<file path="config.mk">
export PLATFORM = asap7
export DESIGN_NAME = traffic_sensor
export DESIGN_NICKNAME = d
export VERILOG_FILES = /design/src/rtl/traffic_sensor.sv
export SDC_FILE = /design/constraint.sdc
export NUM_CORES = 1
export LEC_CHECK = 0
export ABC_AREA = 1
export BUFFER_PORTS_ARGS = -buffer_cell BUFx2_ASAP7_75t_R
export CAP_MARGIN = 20
export CORE_MARGIN = 1
export CORE_UTILIZATION = 52
export CORNER = TC
export DETAILED_ROUTE_END_ITERATION = 12
export PLACE_DENSITY = 0.81
export SLEW_MARGIN = 15
export SYNTH_ARGS = -nofsm -noshare
export SYNTH_HDL_FRONTEND = slang
export SYNTH_SLANG_ARGS = --single-unit
</file>
<file path="constraint.sdc">
# times in ps, capacitances in fF
create_clock -name clock -period 400 [get_ports clock]
set_input_delay 0 -clock clock [delete_from_list [all_inputs] [get_ports clock]]
set_output_delay 0 -clock clock [all_outputs]
set_load 10 [all_outputs]
</file>
<file path="src/rtl/traffic_sensor.sv">
// Two-direction traffic loop sensor: synchronize and debounce each detector,
// queue arrivals, and retire one car per SERVICE cycles of own-direction green.
module traffic_sensor #(
   parameter int unsigned DEBOUNCE = 4,
   parameter int unsigned SERVICE  = 8
) (
   input  logic       clock,
   input  logic       reset,
   input  logic       ew_det,
   input  logic       ns_det,
   input  logic       EWLite,
   input  logic       NSLite,
   output logic       EWCar,
   output logic       NSCar,
   output logic [3:0] ew_queue,
   output logic [3:0] ns_queue,
   output logic       ew_ovf,
   output logic       ns_ovf
);
   localparam int unsigned DW  = 4;
   localparam int unsigned DWP = DW + 1;
   localparam int unsigned SW  = 8;
   localparam int unsigned SWP = SW + 1;
   localparam int unsigned QW  = 4;
   localparam int unsigned NL  = 2;

   // Lane 0 is EW, lane 1 is NS.
   logic [NL-1:0] det_raw;
   logic [NL-1:0] lite;
   logic [NL-1:0] sync1_q, sync2_q;
   logic [NL-1:0] lvl_q, lvl_d;
   logic [NL-1:0] ovf_q, ovf_d;
   logic [NL-1:0] arrive, depart;
   logic [DW-1:0] mis_q   [NL];
   logic [DW-1:0] mis_d   [NL];
   logic [SW-1:0] svc_q   [NL];
   logic [SW-1:0] svc_d   [NL];
   logic [QW-1:0] queue_q [NL];
   logic [QW-1:0] queue_d [NL];

   assign det_raw = {ns_det, ew_det};
   assign lite    = {NSLite, EWLite};

   always_ff @(posedge clock or posedge reset) begin
      if (reset) begin
         sync1_q <= '0;
         sync2_q <= '0;
         lvl_q   <= '0;
         ovf_q   <= '0;
         for (int i = 0; i < int'(NL); i++) begin
            mis_q[i]   <= '0;
            svc_q[i]   <= '0;
            queue_q[i] <= '0;
         end
      end else begin
         sync1_q <= det_raw;
         sync2_q <= sync1_q;
         lvl_q   <= lvl_d;
         ovf_q   <= ovf_d;
         for (int i = 0; i < int'(NL); i++) begin
            mis_q[i]   <= mis_d[i];
            svc_q[i]   <= svc_d[i];
            queue_q[i] <= queue_d[i];
         end
      end
   end

   always_comb begin
      lvl_d  = lvl_q;
      ovf_d  = ovf_q;
      arrive = '0;
      depart = '0;
      for (int i = 0; i < int'(NL); i++) begin
         mis_d[i]   = '0;
         svc_d[i]   = '0;
         queue_d[i] = queue_q[i];

         // Debounce: accept the synchronized level after DEBOUNCE straight mismatches.
         if (sync2_q[i] != lvl_q[i]) begin
            if (DWP'(mis_q[i]) + DWP'(1) == DWP'(DEBOUNCE)) begin
               lvl_d[i]  = sync2_q[i];
               arrive[i] = sync2_q[i];
            end else begin
               mis_d[i] = mis_q[i] + DW'(1);
            end
         end

         // Partial service intervals are dropped when green or the queue goes away.
         if (lite[i] && (queue_q[i] != '0)) begin
            if (SWP'(svc_q[i]) + SWP'(1) == SWP'(SERVICE)) begin
               depart[i] = 1'b1;
            end else begin
               svc_d[i] = svc_q[i] + SW'(1);
            end
         end

         if (arrive[i] && !depart[i]) begin
            if (queue_q[i] == '1) begin
               ovf_d[i] = 1'b1;
            end else begin
               queue_d[i] = queue_q[i] + QW'(1);
            end
         end else if (depart[i] && !arrive[i]) begin
            queue_d[i] = queue_q[i] - QW'(1);
         end
      end
   end

   assign ew_queue = queue_q[0];
   assign ns_queue = queue_q[1];
   assign ew_ovf   = ovf_q[0];
   assign ns_ovf   = ovf_q[1];
   assign EWCar    = (queue_q[0] != '0);
   assign NSCar    = (queue_q[1] != '0);

endmodule

</file>
Word level (Yosys, flattened, before mapping)
Index checks and enable logic that the tools add are counted.

storage, ports and cells
  register bits = 40
  bits of input ports = 6
  output and inout port bits = 12
  word-level logic and storage cells = 76

operators by class
  add/subtract/negate cells = 12
  equality and inequality tests = 10
  multiplexer cells = 22
  reductions and logical operators = 20

operators with widths
  cell                                              count
  two-way mux 4 bit                                 10
  two-way mux 8 bit                                 4
  adder 8 x 1 -> 9 bit, second input constant       2
  == test 9 x 4 -> 1 bit, second input constant     2
  adder 4 x 1 -> 4 bit, second input constant       4
  adder 8 x 1 -> 8 bit, second input constant       2
  AND reduction 2 bit                               6
  adder 4 x 1 -> 5 bit, second input constant       2
  == test 5 x 3 -> 1 bit, second input constant     2
  == test 4 bit, second input constant              2
  two-way mux 1 bit                                 8
  nonzero test 4 bit                                2
  subtractor 4 x 1 -> 4 bit, second input constant  2
  logical AND 1 bit                                 6
  logical NOT 1 bit                                 4
  != test 2 bit, second input constant              2
  nonzero test 2 bit                                2
  != test 1 bit                                     2

Longest topological paths before layout
Gate-level depths: netlist of the first run.

  depth in word-level cells = 8
  gate-level depth with buffers = 11
  depth with buffers taken out = 11

Worst setup path before layout of the first run
No wires, ideal clock.

  path kind = register -> register
  start point = reg queue_q (netlist bit ew_queue[2])
  end point = reg queue_q (netlist bit ew_queue[2])
  arrival time = 316.5 ps
  data required time = 374.6 ps
  setup slack = 58.1 ps
  cell stages (with the launch flop) = 11
  cells stage by stage = DFFASRHQNx1 -> AND3x2 -> NAND2x2 -> AND2x4 -> INVx1 -> OAI21x1 -> FAx1 -> XOR2x1 -> INVx1 -> NAND3x1 -> NAND2x1

on the way
  cells in the longest elaborated chain, start to end = 7
  elaborated cells between the ends (all ways) = 15
  classes of those cells = 2 x add/sub; 2 x eq/ne; 4 x mux; 7 x reduce/logical

RTL lines
  what                                                           RTL line  RTL
  start, declared                                                38        logic [QW-1:0] queue_q [NL];
  start signal, assigned by index                                63        queue_q[i] <= queue_d[i];
  nonzero test 4 bit *                                           n/a
  named net EWCar                                                13        output logic EWCar,
  logical AND 1 bit *                                            89        if (lite[i] && (queue_q[i] != '0)) begin
  two-way mux 1 bit *                                            89
  logical NOT 1 bit                                              97        if (arrive[i] && !depart[i]) begin
  logical AND 1 bit                                              97
  != test 2 bit (no line) or nonzero test 2 bit (tied branches)  n/a
  AND reduction 2 bit (no line)                                  n/a

Mark *: on every way through the listed nets, which the timed path passes. The rest lies on a longest branch. The select of a mux whose other input is x is not followed.
A chain may end at the register's enable or synchronous reset.

Worst setup path in the final report of the first run
  start point = reg mis_q[4] (netlist name)
  end point = reg queue_q (netlist bit ew_queue[2])

on the way
  cells in the longest elaborated chain, start to end = 8
  elaborated cells between the ends (all ways) = 11
  classes of those cells = 1 x add/sub; 2 x eq/ne; 3 x mux; 5 x reduce/logical

RTL lines
  what                             RTL line  RTL
  start, declared                  34        logic [DW-1:0] mis_q [NL];
  start signal, assigned by index  61        mis_q[i] <= mis_d[i];
  adder 4 x 1 -> 5 bit *           80        if (DWP'(mis_q[i]) + DWP'(1) == DWP'(DEBOUNCE)) begin
  == test 5 x 3 -> 1 bit *         80
  two-way mux 1 bit *              80
  two-way mux 1 bit *              79        if (sync2_q[i] != lvl_q[i]) begin
  logical NOT 1 bit                103       end else if (depart[i] && !arrive[i]) begin
  logical AND 1 bit                103
  nonzero test 2 bit (no line)     n/a
  AND reduction 2 bit (no line)    n/a

Every way passes the cells marked *; elsewhere a longest branch is shown, timed or not.

==> results of run 1 <==
[worst max path at each step]
stage	startpoint	to	slack (ps)	cells after the start
after floorplan	ew_queue[2]	ew_queue[2]	58	10
after global placement	mis_q[4]	ew_queue[2]	67	9
after detailed placement	mis_q[4]	ew_queue[2]	60	9
after CTS	mis_q[4]	ew_queue[2]	56	9
after global routing	mis_q[4]	ew_queue[2]	42	9
final	mis_q[4]	ew_queue[2]	57	9
[layout by cell type (no fill, tap or decap), types with 9 or more instances in the layout]
cell	Yosys	routed
NAND2x1	19	19
OAI21x1	13	13
INVx1	45	45
DFFASRHQNx1	40	40
AOI21x1	9	9
TIEHIx1	1	40
AND3x1	25	25
NOR2x2	10	10
BUFx2	0	38
NOR2x1	9	9
[worst min-delay path: stages]
cell	delay (ps)
BUFx2	15
BUFx2	17
BUFx2	17
BUFx2	17
BUFx2	17
[report_power, final]
part | switching, mW | total (mW) | leakage [nW] | internal [mW]
registers | 0.0284 | 0.150 | 6.27 | 0.122
clock network | 0.0378 | 0.0798 | 1.19 | 0.0420
logic | 0.138 | 0.210 | 18.9 | 0.0726
[state kept, by name (all words and copies together), names as in the netlist]
| signal | cells |
|---|---|
| svc_q | 16 |
| ew_queue | 4 |
| sync1_q | 2 |
| ovf_q | 2 |
| mis_q | 8 |
| sync2_q | 2 |
| lvl_q | 2 |
| ns_queue | 4 |
[routing by layer]
layer | up-vias | global-route usage [%]
M1 | 832 | -
M2 | 1119 | 12.5
M3 | 73 | 12.8
M4 | 18 | 1.67
M5 | 0 | 1.91
M6 | 0 | 0
M7 | - | 0
[cells by family (layout without fill, tap and decap cells)]
logic type | count (synthesis) | after routing | share of synthesized area [%]
simple gates | 91 | 91 | 29.7
buf+inv | 50 | 91 | 6.86
flops | 40 | 40 | 45.2
compound gates | 37 | 37 | 12.0
xor+xnor | 10 | 10 | 4.91
fa+ha+maj | 2 | 2 | 1.22
other cells | 1 | 40 | 0.130
[area by class of cell]
class | count | area, um^2
fillers | 304 | 22.3
multi-input cells | 140 | 16.1
flip-flops and latches | 40 | 15.2
repair buffers | 34 | 2.49
inverters | 49 | 2.22
tie cells | 40 | 1.75
well taps | 58 | 1.69
clock buffers | 8 | 0.948
[metrics by stage]
stage	cells	hold slack, ps	worst slack (ps)	util [%]
floorplan	270	-10.4	58.1	-
global placement	345	5.36	67.2	61.0
detailed placement	345	5.48	60.0	61.0
CTS	369	6.03	56.2	64.4
global route	369	5.58	42.2	64.4
finish	369	8.30	57.0	64.4
[timing repair]
item / CTS / global route
setup endpoints to repair: 0 / 0
hold endpoints to repair: 57 / 0
setup buffers: 0 / 0
hold buffers: 16 / 0
==> results.sh, run 1 <==
export IMPL_final_hold_violation_count=0
export IMPL_r2r_start="mis_q[4]"
export IMPL_avgSynthCellArea_um2=0.145
export IMPL_syn_area_um2=33.6
export IMPL_min_to="sync1_q[1]"
export IMPL_synth_top_area_share_pct=45.2
export IMPL_portBuffers=17
export IMPL_synth_warnings=1
export IMPL_hold_path_class="in2reg"
export IMPL_initial_core_util_pct=53.6
export IMPL_cts_buffer_depth=2
export IMPL_dominantRegCellSynth="DFFASRHQNx1"
export IMPL_ctsResizeCount=0
export IMPL_drive_above_1_share_pct=27.3
export IMPL_slowest_stage="DFFASRHQNx1"
export IMPL_worst_slew_pin_slew_ps=118
export IMPL_peakVddDrop_uv=2660
export IMPL_rrSetupSlack_ps=57
export IMPL_num_io_pins=18
export IMPL_synth_top_cell_by_area="DFFASRHQNx1"
export IMPL_m2_length_um=173
export IMPL_highest_layer="M5"
export IMPL_cts_max_level=2
export IMPL_reg2reg_to="ew_queue[2]"
export IMPL_min_period_over_period_pct=85.8
export IMPL_cts_sinks=40
export IMPL_setup_tns_final_ps=0
export IMPL_hp_start="ns_det"
export IMPL_power_mw=0.440
export IMPL_placed_cell_area_um2=38.2
export IMPL_p_leak_nw=26.4
export IMPL_vias_per_cell=5.53
export IMPL_path_cells="NOR2x1 > AND3x1 > AND3x1 > OAI21x1 > FAx1 > XOR2x1 > INVx1 > NAND3x1 > NAND2x1"
export IMPL_synth_seq_cells=40
export IMPL_cts_root_buf="BUFx2"
export IMPL_crit_top_cell="AND3x1"
export IMPL_cts_buffers=5
export IMPL_track_usage_pct=5.95
export IMPL_post_route_min_period_ps=343
export IMPL_synth_common_cells="INVx1, DFFASRHQNx1, AND3x1"
export IMPL_timing_fmax_ghz=2.92
export IMPL_core_area_um2=62.6
export IMPL_cp_start_kind="flip-flop"
export IMPL_synthArstFlopShare_pct=100
export IMPL_diodes=0
export IMPL_clk_insertion_delay_late_ps=53
export IMPL_p_per_area_nw_per_um2=10900
export IMPL_drtAntennaViolNets=0
export IMPL_yosysMostFrequentCell="INVx1"
export IMPL_grt_overflow_total=0
export IMPL_finClkSkew_ps=4.84
export IMPL_gp_congestion=0.548
export IMPL_routed_wl_m3_um=237
export IMPL_dpl_hpwl_um=338
export IMPL_clk_pin_slew_ps=37
export IMPL_critPathBufInv=1
export IMPL_cp_end_kind="flip-flop"
export IMPL_die_area_um2=101
export IMPL_slowest_delay_ps=75
export IMPL_finalSetupViolCount=0
export IMPL_fp_row_count=29
export IMPL_slew_viol_final=0
export IMPL_cp_arrival_ps=379
export IMPL_grt_max_degree=41
export IMPL_relSlewSlack_pct=63.0
export IMPL_drv_cap=0
export IMPL_wire_per_inst_um=1.22
export IMPL_drc_errors=0
export IMPL_crit_family="simple AND/OR/NAND/NOR gates"
export IMPL_synth_area_leaders="DFFASRHQNx1, AND3x1, INVx1"
export IMPL_fp_dieH_um=10.0
export IMPL_design_area_um2=40.3
export IMPL_synth_cell_type_count=29
export IMPL_grt_pass1_wl_um=788
export IMPL_crit_type="reg2reg"
export IMPL_grt_pass1_vias=1968
export IMPL_first_pass_iters=2
export IMPL_outcome="complete, no violations"
export IMPL_min_path_cells=5
export IMPL_rsz0062_at_grt="no"
export IMPL_crit_required_ps=436
export IMPL_synth_cells=231
export IMPL_nNetsFinal=318
export IMPL_drt_iter0_markers=33
export IMPL_die_x_um=10.0
export IMPL_ys_seq_area_share_pct=45.2
export IMPL_wl_um=449
export IMPL_crit_fanout=5
export IMPL_cts_tree="built"
export IMPL_via_count=2042
export IMPL_ff2ff_path_depth=9
export IMPL_syn_to_final_growth_pct=20.1
export IMPL_m4_length_um=26
(Power assumes the default switching activity.)
==> inputs of run 2 (changes only) <==
Settings changed: REMOVE_ABC_BUFFERS set to 1.
==> results.sh, run 2 (synthesis results as in run 1) <==
export IMPL_first_pass_iters=2
export IMPL_slowest_delay_ps=86
export IMPL_dpl_hpwl_um=345
export IMPL_cts_setup_buffers=0
export IMPL_peakVddDrop_uv=2390
export IMPL_fp_row_count=29
export IMPL_grt_pass1_wl_um=819
export IMPL_crit_required_ps=436
export IMPL_core_area_um2=62.6
export IMPL_drt_iter0_markers=12
export IMPL_min_period_over_period_pct=85.5
export IMPL_fin_util_pct=64.2
export IMPL_setup_tns_final_ps=0
export IMPL_hold_buffers=16
export IMPL_num_io_pins=18
export IMPL_min_to="sync1_q[0]"
export IMPL_grt_max_degree=41
export IMPL_cts_buffer_depth=2
export IMPL_gp_congestion=0.551
export IMPL_power_frac_comb_pct=49.1
export IMPL_rrSetupSlack_ps=58
export IMPL_crit_family="simple AND/OR/NAND/NOR gates"
export IMPL_setup_slack_ps=58.0
export IMPL_drc_errors=0
export IMPL_grt_pass1_vias=2046
export IMPL_die_x_um=10.0
export IMPL_slowest_stage="DFFASRHQNx1"
export IMPL_drive_above_1_share_pct=27.3
export IMPL_ff2ff_path_depth=11
export IMPL_cts_root_buf="BUFx2"
export IMPL_initial_core_util_pct=53.6
export IMPL_finalSetupViolCount=0
export IMPL_grt_overflow_total=0
export IMPL_layout_commonest_cell="INVx1"
export IMPL_crit_type="reg2reg"
export IMPL_worst_slew_pin_slew_ps=126
export IMPL_swShare_pct=47.7
export IMPL_cts_max_level=2
export IMPL_p_leak_nw=26.1
export IMPL_rsz0062_at_grt="no"
export IMPL_hp_start="ew_det"
export IMPL_p_sw_mw=0.205
export IMPL_crit_top_cell="NAND2x1"
export IMPL_power_mw=0.430
export IMPL_min_path_cells=5
export IMPL_cts_sinks=40
export IMPL_worst_path_stages=11
export IMPL_pwr_share_seq_pct=34.9
export IMPL_hold_path_class="in2reg"
export IMPL_p_per_area_nw_per_um2=10700
export IMPL_drv_cap=0
export IMPL_nNetsFinal=318
export IMPL_r2r_start="svc_q[12]"
export IMPL_portBuffers=17
export IMPL_timing_fmax_ghz=2.92
export IMPL_diodes=0
export IMPL_syn_to_final_growth_pct=19.6
export IMPL_p_clk_share_pct=16.0
export IMPL_largest_register="svc_q"
export IMPL_cp_end_kind="flip-flop"
export IMPL_final_hold_violation_count=0
export IMPL_slew_viol_final=0
export IMPL_reg2reg_to="ew_queue[2]"
export IMPL_via_count=2095
export IMPL_cp_arrival_ps=378
export IMPL_track_usage_pct=6.12
export IMPL_whs_ps=9.09
export IMPL_clk_pin_slew_ps=37
export IMPL_post_route_min_period_ps=342
export IMPL_internal_power_mw=0.225
export IMPL_cts_tree="built"
export IMPL_relSlewSlack_pct=60.5
export IMPL_crit_fanout=5
export IMPL_fp_dieH_um=10.0
export IMPL_reg_top3="svc_q: 16 flops, mis_q: 8 flops"
export IMPL_finClkSkew_ps=5.23
export IMPL_largest_reg_flops=16
export IMPL_critPathBufInv=1
export IMPL_drtAntennaViolNets=0
export IMPL_cts_buffers=5
export IMPL_die_area_um2=101
export IMPL_clk_insertion_delay_late_ps=53
export IMPL_place_ws_ps=58.3
export IMPL_most_common_layout_cells="INVx1, DFFASRHQNx1, TIEHIx1"
export IMPL_cp_start_kind="flip-flop"
export IMPL_wl_um=461
export IMPL_outcome="complete, no violations"
export IMPL_vias_per_cell=5.68
export IMPL_fill_cells=327
export IMPL_wire_per_inst_um=1.25
export IMPL_ctsResizeCount=0
export IMPL_path_cells="NOR2x1 > NAND2x1 > NOR3x1 > NOR2x2 > NAND2x1 > OAI21x1 > FAx1 > XOR2x1 > INVx1 > NAND3x1 > NAND2x1"
-- run 2: cell count changes in the layout (fill, tap and decap cells not counted), sizes merged --
| cell | previous run | this run |
|---|---|---|
| INV | 49 | 50 |
| BUF | 42 | 41 |
-- run 2: layer usage --
metal	track usage (%)	wire [um]	vias up
M5	2.30	17	0
M1	-	-	833
M7	0	0	-
M2	13.1	179	1176
M4	1.22	16	22
M6	0	0	0
M3	13.1	247	64
-- run 2: power by group through the flow --
stage	Sequential, mW	Clock (mW)	Combinational [mW]
4_1_cts	0.150	0.0700	0.211
2_1_floorplan	0.151	0	0.181
6_report	0.150	0.0688	0.211
3_3_place_gp	0.153	0	0.205
5_1_grt	0.152	0.0730	0.220
3_5_place_dp	0.153	0	0.207
-- run 2: tightest hold or removal path, cell delays in order --
cell   delay, ps
BUFx2         15
BUFx2         17
BUFx2         17
BUFx2         17
BUFx2         17
-- run 2: final cells by class --
cell class / count / area (um^2) / area share, %
Timing Repair Buffer: 34 / 2.49 / 6.21
Tie cell: 40 / 1.75 / 4.36
Multi-Input combinational cell: 140 / 16.1 / 40.0
Sequential cell: 40 / 15.2 / 37.8
Clock buffer: 7 / 0.714 / 1.78
Tap cell: 58 / 1.69 / 4.21
Clock inverter: 1 / 0.0729 / 0.182
Inverter: 49 / 2.22 / 5.52
-- run 2: how the worst max path moves through the flow --
stage                      from          end  slack (ps)
detailed placement     svc_q[8]  ew_queue[2]          58
global route           mis_q[4]  ew_queue[2]          41
CTS                   svc_q[12]  ew_queue[2]          56
finish                svc_q[12]  ew_queue[2]          58
global placement       svc_q[8]  ew_queue[2]          67
floorplan           ew_queue[2]  ew_queue[2]          58
-- run 2: metrics by stage --
stage / instances / cell area (um^2)
floorplan: 269 / 35.2
detailed placement: 345 / 38.2
finish: 369 / 40.2
global placement: 345 / 38.2
global route: 369 / 40.2
CTS: 369 / 40.2
